`src/rtl/freelist_pkg.sv`:
```
// Shared rename constants and types for the physical-register free list.
// Sizes follow from the ROB depth; tags 0..N_ARCH_REG-1 start out architecturally mapped.
package freelist_pkg;

    localparam int N_ARCH_REG  = 32;
    localparam int ZERO_REG    = 31;
    localparam int N_ENTRY_ROB = 32;
    localparam int N_PHYS      = N_ENTRY_ROB + 33;
    localparam int DEPTH       = N_PHYS - 32;
    localparam int PR_TAG_W    = $clog2(N_PHYS);
    localparam int PTR_W       = $clog2(DEPTH);
    localparam int CNT_W       = $clog2(DEPTH + 1);

    typedef logic [PR_TAG_W-1:0] phys_tag_t;
    typedef logic [PTR_W-1:0]    fl_ptr_t;
    typedef logic [CNT_W-1:0]    fl_cnt_t;

    // Number of allocations between two pointers, modulo the non-power-of-two depth.
    function automatic fl_ptr_t ptr_dist(input fl_ptr_t from, input fl_ptr_t to);
        logic [PTR_W:0] d;
        if (to >= from)
            d = {1'b0, to} - {1'b0, from};
        else
            d = {1'b0, to} + (PTR_W+1)'(DEPTH) - {1'b0, from};
        return fl_ptr_t'(d);
    endfunction

endpackage

```
`src/rtl/freelist_if.sv`:
```
// Dispatch, retire and recovery signals between the rename stage and the free list.
interface freelist_if;
    import freelist_pkg::*;

    logic      fetch_PR_0;
    logic      fetch_PR_1;
    logic      is_0_br;
    logic      recovery_br;
    logic      rt_valid_0;
    logic      rt_valid_1;
    phys_tag_t Told_in_0;
    phys_tag_t Told_in_1;
    phys_tag_t freelist_0;
    phys_tag_t freelist_1;
    logic      pr_valid_0;
    logic      pr_valid_1;
    fl_cnt_t   fl_count;
    logic      fl_busy;

    modport master (
        output fetch_PR_0, fetch_PR_1, is_0_br, recovery_br,
        output rt_valid_0, rt_valid_1, Told_in_0, Told_in_1,
        input  freelist_0, freelist_1, pr_valid_0, pr_valid_1, fl_count, fl_busy
    );

    modport slave (
        input  fetch_PR_0, fetch_PR_1, is_0_br, recovery_br,
        input  rt_valid_0, rt_valid_1, Told_in_0, Told_in_1,
        output freelist_0, freelist_1, pr_valid_0, pr_valid_1, fl_count, fl_busy
    );

endinterface

```
`src/rtl/freelist_ptr_add.sv`:
```
// Circular pointer increment by 0..2 with an explicit wrap at DEPTH.
module fl_ptr_add
    import freelist_pkg::*;
(
    input  fl_ptr_t    ptr,
    input  logic [1:0] inc,
    output fl_ptr_t    sum
);

    logic [PTR_W:0] raw;

    // ptr < DEPTH and inc <= 2, so a single conditional subtract covers the wrap.
    always_comb begin
        raw = {1'b0, ptr} + (PTR_W+1)'(inc);
        if (raw >= (PTR_W+1)'(DEPTH))
            sum = fl_ptr_t'(raw - (PTR_W+1)'(DEPTH));
        else
            sum = fl_ptr_t'(raw);
    end

endmodule

```
`src/rtl/freelist.sv`:
```
// Physical-register free list: circular FIFO of tags, allocated at head, returned at tail,
// with a single branch checkpoint of the allocation pointer for misprediction rollback.
module freelist
    import freelist_pkg::*;
(
    input  logic     clock,
    input  logic     reset,
    freelist_if.slave fl
);

    typedef logic [CNT_W:0] fl_sum_t;

    phys_tag_t  entry [DEPTH];
    fl_ptr_t    head;
    fl_ptr_t    tail;
    fl_ptr_t    ckpt_head;
    logic       ckpt_valid;
    fl_cnt_t    count;

    logic       grant_0;
    logic       grant_1;
    logic       ret_0;
    logic       ret_1;
    logic [1:0] n_grant;
    logic [1:0] n_ret;
    fl_ptr_t    head_p1;
    fl_ptr_t    head_adv;
    fl_ptr_t    tail_p1;
    fl_ptr_t    tail_adv;
    fl_ptr_t    rollback;
    fl_sum_t    count_sum;

    fl_ptr_add u_head_p1  (.ptr(head), .inc(2'd1),   .sum(head_p1));
    fl_ptr_add u_head_adv (.ptr(head), .inc(n_grant), .sum(head_adv));
    fl_ptr_add u_tail_p1  (.ptr(tail), .inc(2'd1),   .sum(tail_p1));
    fl_ptr_add u_tail_adv (.ptr(tail), .inc(n_ret),   .sum(tail_adv));

    // Grants are zero-latency; recovery kills dispatch but retire returns still count.
    always_comb begin
        grant_0 = fl.fetch_PR_0 && (count != '0) && !fl.recovery_br;
        grant_1 = fl.fetch_PR_1 && !fl.recovery_br &&
                  (grant_0 ? (count >= fl_cnt_t'(2)) : (count != '0));
        ret_0   = fl.rt_valid_0 && (fl.Told_in_0 != phys_tag_t'(ZERO_REG));
        ret_1   = fl.rt_valid_1 && (fl.Told_in_1 != phys_tag_t'(ZERO_REG));
        n_grant = {1'b0, grant_0} + {1'b0, grant_1};
        n_ret   = {1'b0, ret_0} + {1'b0, ret_1};

        rollback = '0;
        if (fl.recovery_br && ckpt_valid)
            rollback = ptr_dist(ckpt_head, head);
        count_sum = {1'b0, count} + fl_sum_t'(rollback) + fl_sum_t'(n_ret) - fl_sum_t'(n_grant);

        fl.freelist_0 = entry[head];
        fl.freelist_1 = grant_0 ? entry[head_p1] : entry[head];
        fl.pr_valid_0 = grant_0;
        fl.pr_valid_1 = grant_1;
        fl.fl_count   = count;
        fl.fl_busy    = (count < fl_cnt_t'(2));
    end

    // Returns are written at tail only; the entry array is never bypassed to the grant side.
    always_ff @(posedge clock) begin
        if (reset) begin
            for (int i = 0; i < DEPTH; i++)
                entry[i] <= phys_tag_t'(N_ARCH_REG + i);
            head       <= '0;
            tail       <= '0;
            ckpt_head  <= '0;
            ckpt_valid <= 1'b0;
            count      <= fl_cnt_t'(DEPTH);
        end else begin
            assert (count_sum <= fl_sum_t'(DEPTH));
            if (ret_0)
                entry[tail] <= fl.Told_in_0;
            if (ret_1)
                entry[ret_0 ? tail_p1 : tail] <= fl.Told_in_1;
            tail  <= tail_adv;
            count <= fl_cnt_t'(count_sum);

            if (fl.recovery_br) begin
                if (ckpt_valid)
                    head <= ckpt_head;
                ckpt_valid <= 1'b0;
            end else begin
                head <= head_adv;
                if (fl.fetch_PR_0 && fl.is_0_br) begin
                    ckpt_head  <= grant_0 ? head_p1 : head;
                    ckpt_valid <= 1'b1;
                end
            end
        end
    end

endmodule

```
`src/flat_wrapper.sv`:
```
// flat-port wrapper written by rule: the top's interface ports become plain ports
module freelist_flat import freelist_pkg::*;
  (clock, reset, fl_fetch_PR_0, fl_fetch_PR_1, fl_is_0_br, fl_recovery_br, fl_rt_valid_0, fl_rt_valid_1, fl_Told_in_0, fl_Told_in_1, fl_freelist_0, fl_freelist_1, fl_pr_valid_0, fl_pr_valid_1, fl_fl_count, fl_fl_busy);
  freelist_if fl_i ();
  input  logic clock;
  input  logic reset;
  input wire logic [$bits(fl_i.fetch_PR_0)-1:0] fl_fetch_PR_0;
  input wire logic [$bits(fl_i.fetch_PR_1)-1:0] fl_fetch_PR_1;
  input wire logic [$bits(fl_i.is_0_br)-1:0] fl_is_0_br;
  input wire logic [$bits(fl_i.recovery_br)-1:0] fl_recovery_br;
  input wire logic [$bits(fl_i.rt_valid_0)-1:0] fl_rt_valid_0;
  input wire logic [$bits(fl_i.rt_valid_1)-1:0] fl_rt_valid_1;
  input wire logic [$bits(fl_i.Told_in_0)-1:0] fl_Told_in_0;
  input wire logic [$bits(fl_i.Told_in_1)-1:0] fl_Told_in_1;
  output wire logic [$bits(fl_i.freelist_0)-1:0] fl_freelist_0;
  output wire logic [$bits(fl_i.freelist_1)-1:0] fl_freelist_1;
  output wire logic [$bits(fl_i.pr_valid_0)-1:0] fl_pr_valid_0;
  output wire logic [$bits(fl_i.pr_valid_1)-1:0] fl_pr_valid_1;
  output wire logic [$bits(fl_i.fl_count)-1:0] fl_fl_count;
  output wire logic [$bits(fl_i.fl_busy)-1:0] fl_fl_busy;
  assign fl_i.fetch_PR_0 = fl_fetch_PR_0;
  assign fl_i.fetch_PR_1 = fl_fetch_PR_1;
  assign fl_i.is_0_br = fl_is_0_br;
  assign fl_i.recovery_br = fl_recovery_br;
  assign fl_i.rt_valid_0 = fl_rt_valid_0;
  assign fl_i.rt_valid_1 = fl_rt_valid_1;
  assign fl_i.Told_in_0 = fl_Told_in_0;
  assign fl_i.Told_in_1 = fl_Told_in_1;
  assign fl_freelist_0 = fl_i.freelist_0;
  assign fl_freelist_1 = fl_i.freelist_1;
  assign fl_pr_valid_0 = fl_i.pr_valid_0;
  assign fl_pr_valid_1 = fl_i.pr_valid_1;
  assign fl_fl_count = fl_i.fl_count;
  assign fl_fl_busy = fl_i.fl_busy;
  freelist u_core (.clock(clock), .reset(reset), .fl(fl_i));
endmodule
```
`config.mk`:
```
export PLATFORM = ihp-sg13g2
export DESIGN_NAME = freelist_flat
export DESIGN_NICKNAME = d
export VERILOG_FILES = /design/src/rtl/freelist_pkg.sv /design/src/rtl/freelist_if.sv /design/src/rtl/freelist_ptr_add.sv /design/src/rtl/freelist.sv /design/src/flat_wrapper.sv
export SDC_FILE = /design/constraint.sdc
export NUM_CORES = 1
export LEC_CHECK = 0
export BUFFER_PORTS_ARGS = -buffer_cell sg13g2_buf_2
export CAP_MARGIN = 20
export CORE_MARGIN = 24
export CORE_UTILIZATION = 50
export DETAILED_ROUTE_END_ITERATION = 10
export MAX_ROUTING_LAYER = Metal4
export PLACE_DENSITY_LB_ADDON = 0.3
export SLEW_MARGIN = 20
export SYNTH_ARGS = -nofsm -noshare
export SYNTH_HDL_FRONTEND = slang
export SYNTH_HIERARCHICAL = 1
export SYNTH_SLANG_ARGS = --single-unit
```
`constraint.sdc`:
```
create_clock -name clock -period 2.9 [get_ports clock]
set_input_delay 0.58 -clock clock [delete_from_list [all_inputs] [get_ports clock]]
set_output_delay 0.58 -clock clock [all_outputs]
set_load 0.02 [all_outputs]
```
==> qor.txt, run 1 <==
status = complete, but fails checks
failing checks = fanout limit, setup timing
crit end category = output port
Skew-Pair Late Insertion Delay = 0.34 ns
relative slew slack = 77.7%
I/O Buffers = 44
Placed Cells = 4420
Via density = 6.77
Tmin final = 3.10 ns
vias in the first global route = 29542
critical path cell sequence = and2_2 > nand3_1 > a21o_1 > nand3_1 > xor2_1 > buf_8 > buf_2 > buf_8 > mux4_1 > mux2_2 > nand2_1 > o21ai_1 > mux4_1 > mux2_1 > buf_2
top post-synthesis cells by area = dfrbpq_1 (37%), mux4_1 (17%), a21oi_1 (9.2%)
FMAX = 323 MHz
die height = 402 um
Leak = 3580 nW
Final period util = 107%
Synth warnings = 8
drt total wl = 166 mm
cts hold-fix bufs = 0
Finished Layout Cells = 4517
Final Hold Fails = 0
min setup slack post-route = -0.199 ns
Worst EP arrival = 2.52 ns
HP Class = flip-flop to flip-flop
per-cell routed wire length = 36.6 um
Crit path max-delay family = multiplexers
# Taps = 0
Syn Std Cell Area = 62600 sq um
CTS sink cnt = 479
HPWL after DPL = 128 mm
1st-pass router iterations = 7
critical path data required time = 2.32 ns
global-route wire length before repair = 239 mm
Longest Clk Path Bufs = 3
I/O pin total = 45
share of post-route cells with drive strength above 1 = 8.10%
RSZ-0062 raised after global routing = true
Worst-path clk slew = 0.03 ns
Antenna diodes = 0
routability cong. = 0.682
Startpoint Class = flip-flop
setup TNS = -1.19 ns
Die Width = 402 um
Syn Inst Count = 3775
total power = 18.9 mW
DP Area = 68200 sq um
Overflow after GRT = 0
max incr delay on CP = 0.32 ns
WHS Endpoint = u_core/entry[52][1]
Worst-Margin Slew = 0.559 ns
Via Count = 30593
Top FF cell, synth = dfrbpq_1
final slew viol count = 0
Crit path buffers/inverters = 4
number of remaining DRC errors = 0
H-tree levels = 4
Initial Util = 50.9%
Post-DRT Antenna Nets = 0
CP max FO = 8
FF-to-FF End = u_core/fl.fl_count[5]
Max-Cap Viols = 0
Layout Nets = 4536
Seq cells post-synth = 479
Iter 0 DRT Violations = 2646
Core Region = 123000 sq um
Max VDD drop = 6.41 mV
row count = 92
final count of negative-setup-slack endpoints = 7
largest net degree at the start of global routing = 17
Worst Skew = 0.00925 ns
layout overhead on the synthesized area = 16.1%
FF-to-FF path depth = 15
syn_area_per_cell = 16.6 sq um
area leader, netlist = dfrbpq_1
commonest cells in the netlist = a21oi_1 (632), dfrbpq_1 (479), buf_1 (456)
Root Buffer Master = buf_16
max-fanout violation count = 1
Netlist cell types = 42
sequential element share of the synthesized area = 37.5%
dominant cell by count in the synthesized netlist = a21oi_1
initial antenna violation count = 0
top cell type's share of synthesized area = 37.5%
area of the die = 161000 sq um
Critical Path Slowest Stage Cell = mux4_1
CP Class = flip-flop to output port
CTS tree = done
Num CTS Buffers = 77
worst reg2reg startpoint = u_core/head[0]
hold path cells = 2
internal reg-to-reg setup slack = 0.26 ns
Worst Hold Launch = u_core/entry[52][1]
fin area = 72700 sq um
total track usage = 18.0%
Power Density = 260 nW/um^2
[cell type report]
| cell class | instances | area, sq um |
|---|---|---|
| repair buffers | 685 | 6880 |
| fillers | 6360 | 50300 |
| clock inverters | 1 | 5.44 |
| multi-input cells | 2616 | 34200 |
| tie cells | 509 | 3690 |
| clock buffers | 81 | 3670 |
| flip-flops and latches | 479 | 23500 |
| inverters | 146 | 804 |
[layer usage]
metal	up-vias	share of wire (%)	wire (um)	track usage (%)
Metal1	14902	-	-	-
Metal2	14292	46	76900	29.9
Metal3	1399	46	76200	21.8
Metal4	0	7.5	12500	1.33
Metal5	-	0	0	-
[registers in the layout, summed over array words and instances, names as in the netlist, named ones only]
signal / flops
u_core/entry: 448
u_core/fl.fl_count: 6
u_core/ckpt_head: 6
u_core/head: 6
u_core/ckpt_valid: 1
u_core/tail: 6
[where the power goes]
part,internal (mW),switching [mW]
clock network,4.06,2.16
logic,1.98,1.70
registers,8.89,0.108
[logic make-up after synthesis]
kind of cell              synth area share [%]
buffers and inverters                     7.99
xor gates and xnor gates                  1.04
other                                   0.0232
DFF                                       37.5
AOI/OAI and AO/OA                         12.5
and+or+nand+nor                           15.9
muxes                                     25.1
[worst register-to-register path, delay by kind of cell (launching register included)]
kind	cells	stage delay (ns)
DFF	1	0.18
buffers and inverters	3	0.43
muxes	1	0.20
and+or+nand+nor	6	0.96
AOI/OAI and AO/OA	5	0.74
[timing repair]
action,CTS,global route
endpoints found under the setup margin,7,12
endpoints found under the hold margin,0,0
pin swaps,6,9
gates resized for setup,62,20
setup buffers,13,3
[cells in the final DEF, fill, tap and decap left out, types with 11 or more instances in the layout]
cell type / instances
nor2_1: 391
nand3b_1: 12
a21o_1: 23
buf_2: 121
dfrbpq_1: 476
o21ai_1: 162
xnor2_1: 29
nand2_1: 151
and2_1: 16
a21oi_1: 626
a221oi_1: 13
buf_8: 50
mux2_1: 256
nor2b_1: 120
mux4_1: 285
xor2_1: 16
buf_1: 445
buf_4: 57
tielo: 16
nand2b_1: 43
or2_1: 77
buf_16: 93
inv_1: 144
nand3_1: 45
nor4_1: 11
mux2_2: 11
tiehi: 493
nor3_1: 269
[worst max path at each step]
stage,to,cells after the start,slack (ns),start
after floorplan,fl_freelist_1[5],12,0.03,u_core/head[0]
after global placement,fl_freelist_1[4],14,-0.02,u_core/head[5]
after detailed placement,u_core/fl.fl_count[5],13,-0.03,fl_Told_in_0[0]
after CTS,fl_freelist_1[0],14,-0.24,u_core/head[0]
after global routing,fl_freelist_1[6],13,-0.35,u_core/head[0]
final,fl_freelist_1[4],15,-0.20,u_core/head[0]
[through the flow]
step	hold slack, ns	util (%)	setup WS, ns
final	0.349	59.1	-0.199
after global routing	0.370	59.1	-0.353
after CTS	0.347	59.0	-0.235
after detailed placement	0.342	55.5	-0.0304
after global placement	0.338	55.5	-0.0167
after floorplan	0.318	-	0.0339
(Power assumes the default switching activity.)
==> run 2: changes to the inputs <==
Settings changed: CORE_UTILIZATION 50 to 58.
==> qor.txt, run 2 (synthesis gave the netlist of run 1 again) <==
total track usage = 20.1%
Via density = 7.05
routability cong. = 0.688
end-of-flow core utilization = 67.4%
# Taps = 0
CTS tree = done
Root Buffer Master = buf_16
critical path data required time = 2.32 ns
Layout Nets = 4485
max reg flops = 448
RSZ-0062 raised after global routing = true
Top reg by flops = u_core/entry
status = complete, but fails checks
CP max FO = 7
Worst EP arrival = 2.54 ns
I/O Buffers = 44
Placed Cells = 4342
I/O pin total = 45
Antenna diodes = 0
max-fanout violation count = 1
number of remaining DRC errors = 0
commonest non-fill, non-tap cells in the layout = a21oi_1 (624), tiehi (493), dfrbpq_1 (475)
Power Density = 263 nW/um^2
HP Class = flip-flop to flip-flop
Skew-Pair Late Insertion Delay = 0.34 ns
Core Region = 107000 sq um
FMAX = 321 MHz
Final Hold Fails = 0
Via Count = 31500
CP Class = flip-flop to output port
H-tree levels = 4
Die Width = 377 um
Worst-path clk slew = 0.03 ns
Max-Cap Viols = 0
share of post-route cells with drive strength above 1 = 7.88%
initial antenna violation count = 0
Iter 0 DRT Violations = 2765
failing checks = fanout limit, setup timing
final slew viol count = 0
1st-pass router iterations = 7
largest net degree at the start of global routing = 17
min setup slack post-route = -0.216 ns
layout overhead on the synthesized area = 14.9%
most common cell after layout, fill and taps aside = a21oi_1
crit end category = output port
HPWL after DPL = 125 mm
Overflow after GRT = 0
Worst Skew = 0.00970 ns
row count = 86
drt total wl = 164 mm
Worst-Margin Slew = 0.739 ns
Startpoint Class = flip-flop
relative slew slack = 70.5%
area of the die = 142000 sq um
vias in the first global route = 29310
Num CTS Buffers = 77
Finished Layout Cells = 4466
Max VDD drop = 16.8 mV
global-route wire length before repair = 237 mm
Post-DRT Antenna Nets = 0
final count of negative-setup-slack endpoints = 8
CTS sink cnt = 479
Leak = 2640 nW
Tmin final = 3.12 ns
Longest Clk Path Bufs = 3
die height = 377 um
per-cell routed wire length = 36.7 um
Final period util = 107%
Initial Util = 58.7%
run 2: layout make-up:
class	instances	area [sq um]
inverter	146	807
fill	4903	34800
clock inverter	1	5.44
sequential	479	23500
clock buffer	81	3670
tie	509	3690
timing repair buffer	634	6080
multi-input combinational	2616	34200
run 2: per-layer routing:
layer   routed length [um]  part of all wire [%]  global-route usage [%]
Metal5                   0                     0                       -
Metal4               14600                   8.9                    1.01
Metal3               74000                    45                    23.6
Metal2               75300                    46                    34.8
run 2: path summary, 6_finish.rpt:
kind	from	endpoint	slack (ns)	cells past startpoint
worst min register to register	u_core/entry[52][0]	u_core/entry[52][0]	0.35	2
worst min-delay path	u_core/entry[52][0]	u_core/entry[52][0]	0.35	2
worst max register to register	u_core/head[1]	u_core/ckpt_head[3]	-0.01	32
worst max-delay path	u_core/head[0]	fl_freelist_1[1]	-0.22	13
run 2: what timing repair did:
action | in CTS | in global routing
endpoints found under the setup margin | 7 | 9
setup buffers | 38 | 13
resized for setup | 45 | 36
hold buffers | 0 | 0
pin swaps | 7 | 12
run 2: stage by stage:
step | setup WS (ns) | area [sq um] | setup TNS, ns | total power [mW] | hold WS (ns)
detailed placement | 0.0587 | 67400 | 0 | 12.4 | 0.339
global route | -0.362 | 71900 | -2.57 | 19.3 | 0.374
global placement | 0.0796 | 67400 | 0 | 12.4 | 0.333
CTS | -0.161 | 71600 | -1.15 | 18.7 | 0.346
floorplan | 0.0339 | 66300 | 0 | 11.6 | 0.318
finish | -0.216 | 71900 | -1.27 | 18.9 | 0.350
run 2: critical path, stage by stage, from the launching register on:
cell      delay (ns)
dfrbpq_2        0.19
and2_2          0.11
nand3_1         0.10
a21o_1          0.14
nand3_1         0.06
xor2_1          0.14
buf_8           0.14
buf_2           0.14
buf_8           0.12
mux4_1          0.23
mux4_1          0.27
mux4_1          0.29
mux2_1          0.14
buf_2           0.10
run 2: power breakdown:
part	switching [mW]	internal, mW
clock network	2.17	4.06
logic	1.69	1.96
registers	0.115	8.89
